[config.mk]
export PLATFORM = ihp-sg13g2
export DESIGN_NAME = riscv_multicycle_ctrl
export DESIGN_NICKNAME = d
export VERILOG_FILES = /design/src/rtl/riscv_ctrl_pkg.sv /design/src/rtl/riscv_alu_decode.sv /design/src/rtl/riscv_multicycle_ctrl.sv
export SDC_FILE = /design/constraint.sdc
export NUM_CORES = 1
export LEC_CHECK = 0
export BUFFER_PORTS_ARGS = -buffer_cell sg13g2_buf_2
export CORE_MARGIN = 20
export CORE_UTILIZATION = 40
export DETAILED_ROUTE_END_ITERATION = 10
export PLACE_DENSITY = 0.7
export SKIP_CTS_REPAIR_TIMING = 1
export SKIP_LAST_GASP = 1
export SLEW_MARGIN = 30
export SYNTH_ARGS = -nofsm -noshare
export SYNTH_HDL_FRONTEND = slang
export SYNTH_SLANG_ARGS = --single-unit
[constraint.sdc]
create_clock -name clk -period 1.2 [get_ports clk]
set_clock_uncertainty 0.05 [all_clocks]
set_input_delay 0.06 -clock clk [delete_from_list [all_inputs] [get_ports clk]]
set_output_delay 0.06 -clock clk [all_outputs]
set_load 0.01 [all_outputs]
[src/rtl/riscv_ctrl_pkg.sv]
// Shared definitions for the multicycle RISC-V control unit: opcodes, funct fields,
// ALU operation codes, FSM states and trap causes.
package riscv_ctrl_pkg;

   localparam logic [6:0] rTYPE  = 7'b0110011;
   localparam logic [6:0] iTYPE  = 7'b0010011;
   localparam logic [6:0] ilTYPE = 7'b0000011;
   localparam logic [6:0] sTYPE  = 7'b0100011;
   localparam logic [6:0] bTYPE  = 7'b1100011;

   localparam logic [6:0] FUNCT7_ALT = 7'b0100000;

   localparam logic [2:0] FUNCT3_ADD  = 3'b000;
   localparam logic [2:0] FUNCT3_SLL  = 3'b001;
   localparam logic [2:0] FUNCT3_SLT  = 3'b010;
   localparam logic [2:0] FUNCT3_XOR  = 3'b100;
   localparam logic [2:0] FUNCT3_SR   = 3'b101;
   localparam logic [2:0] FUNCT3_OR   = 3'b110;
   localparam logic [2:0] FUNCT3_AND  = 3'b111;

   localparam logic [2:0] FUNCT3_BEQ  = 3'b000;
   localparam logic [2:0] FUNCT3_BNE  = 3'b001;
   localparam logic [2:0] FUNCT3_BLT  = 3'b100;
   localparam logic [2:0] FUNCT3_BGE  = 3'b101;
   localparam logic [2:0] FUNCT3_BLTU = 3'b110;
   localparam logic [2:0] FUNCT3_BGEU = 3'b111;

   localparam logic [3:0] ALUOP_ADD = 4'd0;
   localparam logic [3:0] ALUOP_SUB = 4'd1;
   localparam logic [3:0] ALUOP_AND = 4'd2;
   localparam logic [3:0] ALUOP_OR  = 4'd3;
   localparam logic [3:0] ALUOP_XOR = 4'd4;
   localparam logic [3:0] ALUOP_SLT = 4'd5;
   localparam logic [3:0] ALUOP_SLL = 4'd6;
   localparam logic [3:0] ALUOP_SRL = 4'd7;
   localparam logic [3:0] ALUOP_SRA = 4'd8;

   typedef enum logic [2:0] {
      S_IF  = 3'd0,
      S_ID  = 3'd1,
      S_EX  = 3'd2,
      S_MEM = 3'd3,
      S_WB  = 3'd4,
      S_ERR = 3'd7
   } state_e;

   typedef enum logic [1:0] {
      CAUSE_NONE     = 2'd0,
      CAUSE_ILLEGAL  = 2'd1,
      CAUSE_FETCH_TO = 2'd2,
      CAUSE_DATA_TO  = 2'd3
   } err_cause_e;

   // Branches with funct3 010/011 have no defined condition and are treated as illegal.
   function automatic logic is_legal(input logic [6:0] opcode, input logic [2:0] funct3);
      logic known;
      known = (opcode == rTYPE) || (opcode == iTYPE) || (opcode == ilTYPE) ||
              (opcode == sTYPE) || (opcode == bTYPE);
      return known && !((opcode == bTYPE) && (funct3[2:1] == 2'b01));
   endfunction

endpackage

[src/rtl/riscv_alu_decode.sv]
// Combinational ALU operation and operand-select decode, shared between core variants.
module riscv_alu_decode
   import riscv_ctrl_pkg::*;
(
   input  logic [6:0] opcode_i,
   input  logic [2:0] funct3_i,
   input  logic [6:0] funct7_i,
   output logic [3:0] alu_ctrl_o,
   output logic       alu_src_o
);

   logic alt;

   assign alt       = (funct7_i == FUNCT7_ALT);
   assign alu_src_o = !((opcode_i == rTYPE) || (opcode_i == bTYPE));

   always_comb begin
      alu_ctrl_o = ALUOP_ADD;
      case (opcode_i)
         ilTYPE, sTYPE: alu_ctrl_o = ALUOP_ADD;
         bTYPE:         alu_ctrl_o = ALUOP_SUB;
         rTYPE, iTYPE: begin
            case (funct3_i)
               // Immediate adds carry no funct7, so only register ops may select SUB.
               FUNCT3_ADD: alu_ctrl_o = (opcode_i == rTYPE && alt) ? ALUOP_SUB : ALUOP_ADD;
               FUNCT3_SLL: alu_ctrl_o = ALUOP_SLL;
               FUNCT3_SLT: alu_ctrl_o = ALUOP_SLT;
               FUNCT3_XOR: alu_ctrl_o = ALUOP_XOR;
               FUNCT3_SR:  alu_ctrl_o = alt ? ALUOP_SRA : ALUOP_SRL;
               FUNCT3_OR:  alu_ctrl_o = ALUOP_OR;
               FUNCT3_AND: alu_ctrl_o = ALUOP_AND;
               default:    alu_ctrl_o = ALUOP_ADD;
            endcase
         end
         default: alu_ctrl_o = ALUOP_ADD;
      endcase
   end

endmodule

[src/rtl/riscv_multicycle_ctrl.sv]
// Multicycle control FSM (IF/ID/EX/MEM/WB) with ready/valid memory waits, branch
// resolution, illegal-opcode trap, bounded wait timeout and a sticky error state.
module riscv_multicycle_ctrl
   import riscv_ctrl_pkg::*;
#(
   parameter int unsigned MEM_TIMEOUT  = 16,
   parameter bit          SKIP_MEM     = 1'b1,
   parameter int unsigned RETIRE_CNT_W = 32
) (
   input  logic                    clk,
   input  logic                    rst,
   input  logic [31:0]             instruction,
   input  logic                    iReady,
   input  logic                    dReady,
   input  logic                    Zero,
   input  logic                    LessS,
   input  logic                    LessU,
   output logic                    iReq,
   output logic                    IRWrite,
   output logic [3:0]              ALUCtrl,
   output logic                    ALUSrc,
   output logic                    MemRead,
   output logic                    MemWrite,
   output logic                    MemtoReg,
   output logic                    RegWrite,
   output logic                    loadPC,
   output logic                    PCSrc,
   output logic [2:0]              state,
   output logic                    error,
   output logic [1:0]              err_cause,
   output logic [RETIRE_CNT_W-1:0] retired
);

   localparam int unsigned      CNT_W    = (MEM_TIMEOUT < 2) ? 1 : $clog2(MEM_TIMEOUT);
   localparam logic [CNT_W-1:0] CNT_LAST = CNT_W'(MEM_TIMEOUT - 1);

   state_e                  state_q, state_d;
   err_cause_e              cause_q, cause_d;
   logic [CNT_W-1:0]        cnt_q, cnt_d;
   logic [RETIRE_CNT_W-1:0] retired_q, retired_d;

   logic [6:0] opcode;
   logic [2:0] funct3;
   logic       is_load, is_store, is_branch, is_mem;
   logic       br_taken, timeout_hit;
   logic       unused_instr_bits;

   assign opcode            = instruction[6:0];
   assign funct3            = instruction[14:12];
   assign unused_instr_bits = ^{instruction[24:15], instruction[11:7]};
   assign is_load           = (opcode == ilTYPE);
   assign is_store          = (opcode == sTYPE);
   assign is_branch         = (opcode == bTYPE);
   assign is_mem            = is_load || is_store;
   assign timeout_hit       = (MEM_TIMEOUT != 0) && (cnt_q == CNT_LAST);

   riscv_alu_decode u_alu_decode (
      .opcode_i   (opcode),
      .funct3_i   (funct3),
      .funct7_i   (instruction[31:25]),
      .alu_ctrl_o (ALUCtrl),
      .alu_src_o  (ALUSrc)
   );

   always_comb begin
      br_taken = 1'b0;
      case (funct3)
         FUNCT3_BEQ:  br_taken = Zero;
         FUNCT3_BNE:  br_taken = !Zero;
         FUNCT3_BLT:  br_taken = LessS;
         FUNCT3_BGE:  br_taken = !LessS;
         FUNCT3_BLTU: br_taken = LessU;
         FUNCT3_BGEU: br_taken = !LessU;
         default:     br_taken = 1'b0;
      endcase
   end

   always_ff @(posedge clk) begin
      if (rst) begin
         state_q   <= S_IF;
         cause_q   <= CAUSE_NONE;
         cnt_q     <= '0;
         retired_q <= '0;
      end else begin
         state_q   <= state_d;
         cause_q   <= cause_d;
         cnt_q     <= cnt_d;
         retired_q <= retired_d;
      end
   end

   always_comb begin
      state_d   = state_q;
      cause_d   = cause_q;
      cnt_d     = '0;
      retired_d = retired_q;
      iReq      = 1'b0;
      IRWrite   = 1'b0;
      MemRead   = 1'b0;
      MemWrite  = 1'b0;
      MemtoReg  = 1'b0;
      RegWrite  = 1'b0;
      loadPC    = 1'b0;
      PCSrc     = 1'b0;
      case (state_q)
         S_IF: begin
            iReq = 1'b1;
            if (iReady) begin
               IRWrite = 1'b1;
               state_d = S_ID;
            end else if (timeout_hit) begin
               state_d = S_ERR;
               cause_d = CAUSE_FETCH_TO;
            end else begin
               cnt_d = cnt_q + CNT_W'(1);
            end
         end
         S_ID: begin
            if (is_legal(opcode, funct3)) begin
               state_d = S_EX;
            end else begin
               state_d = S_ERR;
               cause_d = CAUSE_ILLEGAL;
            end
         end
         S_EX: state_d = (is_mem || !SKIP_MEM) ? S_MEM : S_WB;
         S_MEM: begin
            MemRead  = is_load;
            MemWrite = is_store;
            if (!is_mem || dReady) begin
               state_d = S_WB;
            end else if (timeout_hit) begin
               state_d = S_ERR;
               cause_d = CAUSE_DATA_TO;
            end else begin
               cnt_d = cnt_q + CNT_W'(1);
            end
         end
         S_WB: begin
            loadPC    = 1'b1;
            RegWrite  = !(is_store || is_branch);
            MemtoReg  = is_load;
            PCSrc     = is_branch && br_taken;
            retired_d = retired_q + RETIRE_CNT_W'(1);
            state_d   = S_IF;
         end
         S_ERR:   state_d = S_ERR;
         default: state_d = S_IF;
      endcase
      // Reset silences every strobe in the same cycle, not only from the next one.
      if (rst) begin
         iReq     = 1'b0;
         IRWrite  = 1'b0;
         MemRead  = 1'b0;
         MemWrite = 1'b0;
         MemtoReg = 1'b0;
         RegWrite = 1'b0;
         loadPC   = 1'b0;
         PCSrc    = 1'b0;
      end
   end

   assign state     = state_q;
   assign error     = (state_q == S_ERR) && !rst;
   assign err_cause = rst ? '0 : cause_q;
   assign retired   = retired_q;

endmodule
# == Word-level counts from Yosys, hierarchy flattened ==
# Cells that the tools add are included.
# word_totals
ff_bits,41
output_inout_bits,51
inputBits,39
word_cells,95
# classes
mux,39
reduce_logical,26
eq_ne,24
addsub,2
# ops
operator,n
$add 32x1->32 const B,1
$pmux 4 s7,1
$eq 7x6->1 const B,3
$eq 3x3->1 const B,6
$mux 1,18
$mux 4,4
$pmux 4 s2,2
$mux 3,5
$pmux 3 s5,1
$mux 2,6
$ne 2x2->1 const B,5
$eq 3x2->1 const B,3
$logic_not 1->1,8
$logic_or 1x1->1,8
$eq 7x2->1 const B,1
$eq 7x5->1 const B,1
$eq 7x7->1 const B,1
$eq 3x1->1 const B,2
$logic_not 3->1,2
$pmux 1 s6,1
$pmux 2 s3,1
$reduce_and 6->1,1
$logic_and 1x1->1,5
$add 4x1->4 const B,1
other kinds (4),4

# == Logic depth before layout (Yosys ltp) ==
# Gate-level depths: netlist of the first run.
# depth
ltp_word,8
ltp_mapped,7
depth_no_buf,5

# == By module ==
# From an unflattened synthesis of the first run, not the netlist that was laid out.
# unflattened
cells_unflattened,289
area_unflattened_um2,4483.3
# modules_own_cells
mod,instances,seq_area_each_um2,area_each_um2,cells_each
riscv_multicycle_ctrl,1,2008.5,4200.3,260
riscv_alu_decode,1,0.0,283.0,29

# == Worst setup path after synthesis of the first run ==
# OpenSTA, ideal clock, no wires.
# synth_path
path_kind,register -> register
from,register state_q[2] (netlist: state[2])
to,register retired_q[27] (netlist: retired[27])
n_path_buf,1
setup_slack_ns,-0.135
setup_time_ns,0.126
stages_incl_launch_ff,7
arrival_ns,1.158
synth_period_minus_slack_ns,1.335
t_required_ns,1.024
path_cell_list,dfrbpq_1 > nand4_1 > nor3_2 > nand4_1 > buf_4 > or3_1 > a21oi_1
# synth_between
elab_chain_cells,1
# synth_lines
element,line,text
"start, declared",riscv_multicycle_ctrl.sv:37,"state_e state_q, state_d;"
"start signal, assigned",riscv_multicycle_ctrl.sv:85,state_q <= state_d;
$eq 3x3->1,riscv_multicycle_ctrl.sv:105,case (state_q)
"end signal, assigned",riscv_multicycle_ctrl.sv:88,retired_q <= retired_d;
"end, declared",riscv_multicycle_ctrl.sv:40,"logic [RETIRE_CNT_W-1:0] retired_q, retired_d;"
# No other way between the ends.
# A chain may end at the register's enable or synchronous reset.

# == Final worst setup path of the first run ==
# layout_path
from,register retired_q[0] (netlist: retired[0])
to,register retired_q[19] (netlist: retired[19])
# layout_between
elab_chain_cells,1
# layout_lines
element,line,text
$add 32x1->32,riscv_multicycle_ctrl.sv:144,retired_d = retired_q + RETIRE_CNT_W'(1);
# No other way between the ends.

==> results of run 1 <==
==> critical path, delay by kind of cell (launching register included) <==
family | cells | cell delay (ps)
xor gates and xnor gates | 1 | 100
buffers and inverters | 4 | 420
DFF | 1 | 190
and+or+nand+nor | 4 | 380
==> where the power goes <==
group          switching, mW  internal [mW]  total, mW
Clock                  0.320          0.293      0.613
Combinational          0.236          0.195      0.431
Sequential            0.0142           1.91       1.93
==> state kept, by name, summed over array words and instances (netlist names) <==
name     cells
cnt_q        4
retired     32
state        3
cause_q      2
==> per-stage QoR <==
stage	hold WS (ps)	util	setup slack (ps)
after CTS	-43.5	0.575	-112
after global routing	88.5	0.592	-115
after detailed placement	199	0.558	-78.3
final	84.3	0.592	-49.6
after global placement	199	0.558	-52.5
after floorplan	109	-	-78.9
==> Yosys cell counts (all sizes together) <==
master   n  share of area
buf     10          0.020
nand3   20          0.042
or4      1         0.0033
nor3     9          0.022
or2     10          0.021
a21oi   11          0.023
nand2   18          0.030
nor2b    4         0.0083
a221oi   6          0.020
inv     13          0.016
and2     5          0.010
dfrbpq  41           0.46
nor2    45          0.075
or3      9          0.026
xnor2    6          0.020
a22oi    2         0.0050
nand2b   5          0.010
mux2     1         0.0042
tiehi    1         0.0017
nand4   12          0.030
nand3b   1         0.0029
o21ai   16          0.033
nor4     9          0.025
and4     4          0.013
xor2    23          0.077
==> layer usage <==
metal   vias to the layer above  track usage
Metal1                     1336            -
Metal2                      985        0.151
Metal3                       23        0.106
Metal4                        0            0
Metal5                        -            0
==> layout by cell type, fill, tap and decap left out, drive strengths merged <==
cell         synthesis  final
a21oi               11     11
a22oi                2      2
tiehi                1     41
a221oi               6      6
xnor2                6      6
nand4               12     12
xor2                23     23
or2                 10     10
and2                 5      5
or3                  9      9
nor2b                4      4
and4                 4      4
nor4                 9      9
dlygate4sd3          0      1
nand2b               5      5
buf                 10    147
mux2                 1      1
o21ai               16     16
nand3               20     20
nor2                45     45
nand3b               1      1
or4                  1      1
nor3                 9      9
inv                 13     20
dfrbpq              41     41
nand2               18     18
==> area by class of cell <==
class | instances | area (um^2)
Timing Repair Buffer | 139 | 1260
Tie cell | 41 | 298
Sequential cell | 41 | 2020
Multi-Input combinational cell | 217 | 2240
Fill cell | 572 | 4180
Clock inverter | 7 | 38.1
Inverter | 13 | 70.8
Clock buffer | 9 | 131
==> cell families (layout without fill, tap and decap cells) <==
logic type | after synthesis | after routing | share of synthesized area
and+or+nand+nor | 152 | 152 | 0.319
DFF | 41 | 41 | 0.461
AOI/OAI and AO/OA | 35 | 35 | 0.0811
xor gates and xnor gates | 29 | 29 | 0.0965
buffers and inverters | 23 | 168 | 0.0366
other | 1 | 41 | 0.00166
muxes | 1 | 1 | 0.00416
==> final timing paths <==
kind	startpoint	endpoint	depth (start not counted)
min reg2reg	cause_q[1]$_SDFFE_PP0P_	cause_q[1]$_SDFFE_PP0P_	2
max	retired[0]$_SDFFE_PP0P_	retired[19]$_SDFFE_PP0P_	9
max reg2reg	retired[0]$_SDFFE_PP0P_	retired[19]$_SDFFE_PP0P_	9
min	iReady	cause_q[0]$_SDFFE_PP0P_	3
==> flow_metrics.env, run 1 <==
export IMPL_fin_area_um2=6060
export IMPL_clk_latency_ps=230
export IMPL_drv_fanout=0
export IMPL_netlist_area_um2=4360
export IMPL_max_stage_delay_ps=190
export IMPL_top_layer_used="Metal4"
export IMPL_tightest_slew_ps=223
export IMPL_cp_end_kind="register"
export IMPL_slew_viol_final=0
export IMPL_power_mw=2.97
export IMPL_die_x_um=144
export IMPL_drtPass1Iterations=4
export IMPL_die_y_um=144
export IMPL_path_max_fanout=8
export IMPL_taps=0
export IMPL_status="finished, violations left"
export IMPL_clock_sinks=41
export IMPL_drt_total_wl_mm=9.50
export IMPL_area_delta_synth_final_pct=39.0
export IMPL_grt_pass1_wl_mm=15.2
export IMPL_viasPerCell=5.02
export IMPL_numPortBuffers=74
export IMPL_hold_path_class="input port to register"
export IMPL_rsz0062_at_grt="yes"
export IMPL_place_congestion=0.589
export IMPL_cts_buffer_depth=2
export IMPL_numCtsBuffers=9
export IMPL_leakagePower_nw=288
export IMPL_initialDrtViolationCount=141
export IMPL_cts_root_buf="buf_4"
export IMPL_setup_viol=9
export IMPL_violations="setup timing"
export IMPL_ir_worst_vdd_v=0.00740
export IMPL_initial_core_util=0.426
export IMPL_metal2Wirelength_mm=4.92
export IMPL_finalNonFillerCells=467
export IMPL_timing_fmax_mhz=800
export IMPL_nets=501
export IMPL_cap_viol_max_count=0
export IMPL_drive_above_1_share=0.255
export IMPL_reg2reg_slack_ps=-50
export IMPL_avgRoutedWirePerCell_um=20.3
export IMPL_setup_tns_ps=-222
export IMPL_synth_warnings=1
export IMPL_cpMostUsedCell="buf_4"
export IMPL_pin_count=90
export IMPL_drtAntennaViolNets=0
export IMPL_placementRows=26
export IMPL_placedCellCount=443
export IMPL_worstPathRequired_ps=1260
export IMPL_cpMaxStageDelayCell="dfrbpq_2"
export IMPL_critPathKind="register to register"
export IMPL_hold_violations=0
export IMPL_dr_wl_metal3_mm=4.49
export IMPL_place_area_um2=5720
export IMPL_antenna_cells=0
export IMPL_dieArea_um2=20900
export IMPL_max_slew_margin_rel=0.911
export IMPL_core_um2=10200
export IMPL_cts_htree_levels=3
export IMPL_min_period_over_period=1.04
export IMPL_p_per_area_nw_per_um2=490
export IMPL_crit_chain="nand4_1 -> buf_4 -> nor4_2 -> buf_8 -> nand3_1 -> buf_4 -> buf_1 -> xor2_1 -> nor2_1"
export IMPL_grt_max_degree=9
export IMPL_cts_tree="done"
export IMPL_cp_arrival_ps=1310
export IMPL_yosysSeqAreaShare=0.461
export IMPL_antenna_found_initial=0
export IMPL_vias=2344
export IMPL_finalWorstSetupSlack_ps=-49.6
export IMPL_drc=0
export IMPL_ys_seq_elements=41
export IMPL_cts_clk_slew_worst_paths_ps=50
export IMPL_ys_types=29
export IMPL_period_needed_ps=1250
export IMPL_syn_instance_count=282
export IMPL_grtUsageTotal=0.0631
export IMPL_critPathLaunchType="register"
export IMPL_avgSynthCellArea_um2=15.5
export IMPL_dp_hpwl_mm=7.75
export IMPL_grt_pass1_vias=2530
export IMPL_dr_wl_metal4_um=86
export IMPL_overflow=0
Note: power is estimated with default switching activity, not from simulation.
==> run 2, diff against run 1 <==
CORE_UTILIZATION = 47   (was 40)
PLACE_DENSITY = 0.8   (was 0.7)
SLEW_MARGIN = unset   (was 30)
==> flow_metrics.env, run 2 (synthesis gave the netlist of run 1 again) <==
export IMPL_status="finished, violations left"
export IMPL_violations="setup timing"
export IMPL_p_per_area_nw_per_um2=485
export IMPL_die_y_um=136
export IMPL_cp_arrival_ps=1370
export IMPL_dieArea_um2=18600
export IMPL_path_max_fanout=7
export IMPL_initialDrtViolationCount=119
export IMPL_max_slew_margin_rel=0.914
export IMPL_ir_worst_vdd_v=0.00455
export IMPL_antenna_found_initial=0
export IMPL_cts_clk_slew_worst_paths_ps=50
export IMPL_core_um2=8710
export IMPL_metal2_usage=0.165
export IMPL_hold_ws_ps=96.2
export IMPL_largest_register_ffs=32
export IMPL_finalNonFillerCells=475
export IMPL_vias=2493
export IMPL_grt_pass1_vias=2351
export IMPL_finalWorstSetupSlack_ps=-114
export IMPL_cts_root_buf="buf_4"
export IMPL_leakagePower_nw=196
export IMPL_place_area_um2=5680
export IMPL_die_x_um=136
export IMPL_clk_latency_ps=230
export IMPL_area_delta_synth_final_pct=40.1
export IMPL_timing_fmax_mhz=761
export IMPL_use_metal4=0
export IMPL_placementRows=24
export IMPL_drv_fanout=0
export IMPL_critPathKind="register to register"
export IMPL_numCtsBuffers=9
export IMPL_grt_util_metal3=0.113
export IMPL_top_usage_layer="Metal2"
export IMPL_pin_count=90
export IMPL_drc=0
export IMPL_viasPerCell=5.25
export IMPL_hold_path_class="input port to register"
export IMPL_cts_tree="done"
export IMPL_tightest_slew_ps=216
export IMPL_drtPass1Iterations=4
export IMPL_grtUsageTotal=0.0681
export IMPL_slew_viol_final=0
export IMPL_worstPathRequired_ps=1250
export IMPL_final_common_cell="buf_2"
export IMPL_rsz0062_at_grt="yes"
export IMPL_antenna_cells=0
export IMPL_numPortBuffers=74
export IMPL_nets=509
export IMPL_grt_max_degree=9
export IMPL_drtAntennaViolNets=0
export IMPL_cts_htree_levels=3
export IMPL_overflow=0
export IMPL_place_congestion=0.589
export IMPL_cp_end_kind="register"
export IMPL_cap_viol_max_count=0
export IMPL_avgRoutedWirePerCell_um=20.2
export IMPL_placedCellCount=443
export IMPL_hold_violations=0
export IMPL_taps=0
export IMPL_final_cell_mix="buf_2 (89), buf_1 (53), nor2_1 (42)"
export IMPL_fin_area_um2=6110
export IMPL_cts_buffer_depth=2
export IMPL_drt_total_wl_mm=9.57
export IMPL_min_period_over_period=1.10
export IMPL_setup_viol=20
export IMPL_grt_pass1_wl_mm=14.0
export IMPL_initial_core_util=0.501
export IMPL_clock_sinks=41
export IMPL_drive_above_1_share=0.265
export IMPL_critPathLaunchType="register"
export IMPL_dp_hpwl_mm=7.56
export IMPL_fillerInstances=420
export IMPL_period_needed_ps=1310
export IMPL_setup_tns_ps=-1370
## run 2: cell types whose count changed in the layout (fill, tap and decap cells not counted), moves of 2 or more
cell | before | now
nor4_1 | 6 | 4
nor4_2 | 3 | 5
buf_1 | 49 | 53
buf_2 | 81 | 89
a21oi_2 | 1 | 4
buf_8 | 4 | 2
a21oi_1 | 10 | 7
## run 2: area by class of cell
type,instances,area [um^2],area share
Multi-Input combinational cell,217,2270,0.371
Sequential cell,41,2020,0.331
Timing Repair Buffer,147,1280,0.210
Tie cell,41,298,0.0487
Clock buffer,9,131,0.0214
Inverter,13,70.8,0.0116
Clock inverter,7,38.1,0.00624
## run 2: power breakdown
| part | total [mW] | internal [mW] | switching, mW |
|---|---|---|---|
| sequential | 1.92 | 1.91 | 0.0117 |
| combinational | 0.428 | 0.186 | 0.242 |
| clock | 0.612 | 0.293 | 0.319 |
| total | 2.96 | 2.39 | 0.573 |
## run 2: per-layer routing
layer | routed length (um) | share of wire
Metal2 | 5050 | 0.53
Metal3 | 4360 | 0.46
Metal4 | 165 | 0.017
Metal5 | 0 | 0
## run 2: path summary, 6_finish.rpt
| kind | from | slack, ps | cells past startpoint | to |
|---|---|---|---|---|
| max reg2reg | retired[0]$_SDFFE_PP0P_ | -110 | 9 | retired[24]$_SDFFE_PP0P_ |
| min | iReady | 100 | 3 | cause_q[0]$_SDFFE_PP0P_ |
| max | retired[0]$_SDFFE_PP0P_ | -110 | 9 | retired[24]$_SDFFE_PP0P_ |
| min reg2reg | cause_q[1]$_SDFFE_PP0P_ | 250 | 2 | cause_q[1]$_SDFFE_PP0P_ |
## run 2: per-stage QoR
stage	power, mW	setup slack (ps)	util
after CTS	2.93	-120	0.671
after detailed placement	2.33	-68.7	0.652
after floorplan	2.18	-78.9	-
final	2.96	-114	0.701
after global placement	2.32	-44.9	0.652
after global routing	3.07	-193	0.701
## run 2: critical path, cell delays in order (launching register included)
cell	delay [ps]
dfrbpq_2	190
nand4_1	110
buf_2	110
buf_2	80
nor3_2	100
nand4_1	120
buf_4	130
buf_2	80
or3_1	140
a21oi_2	80
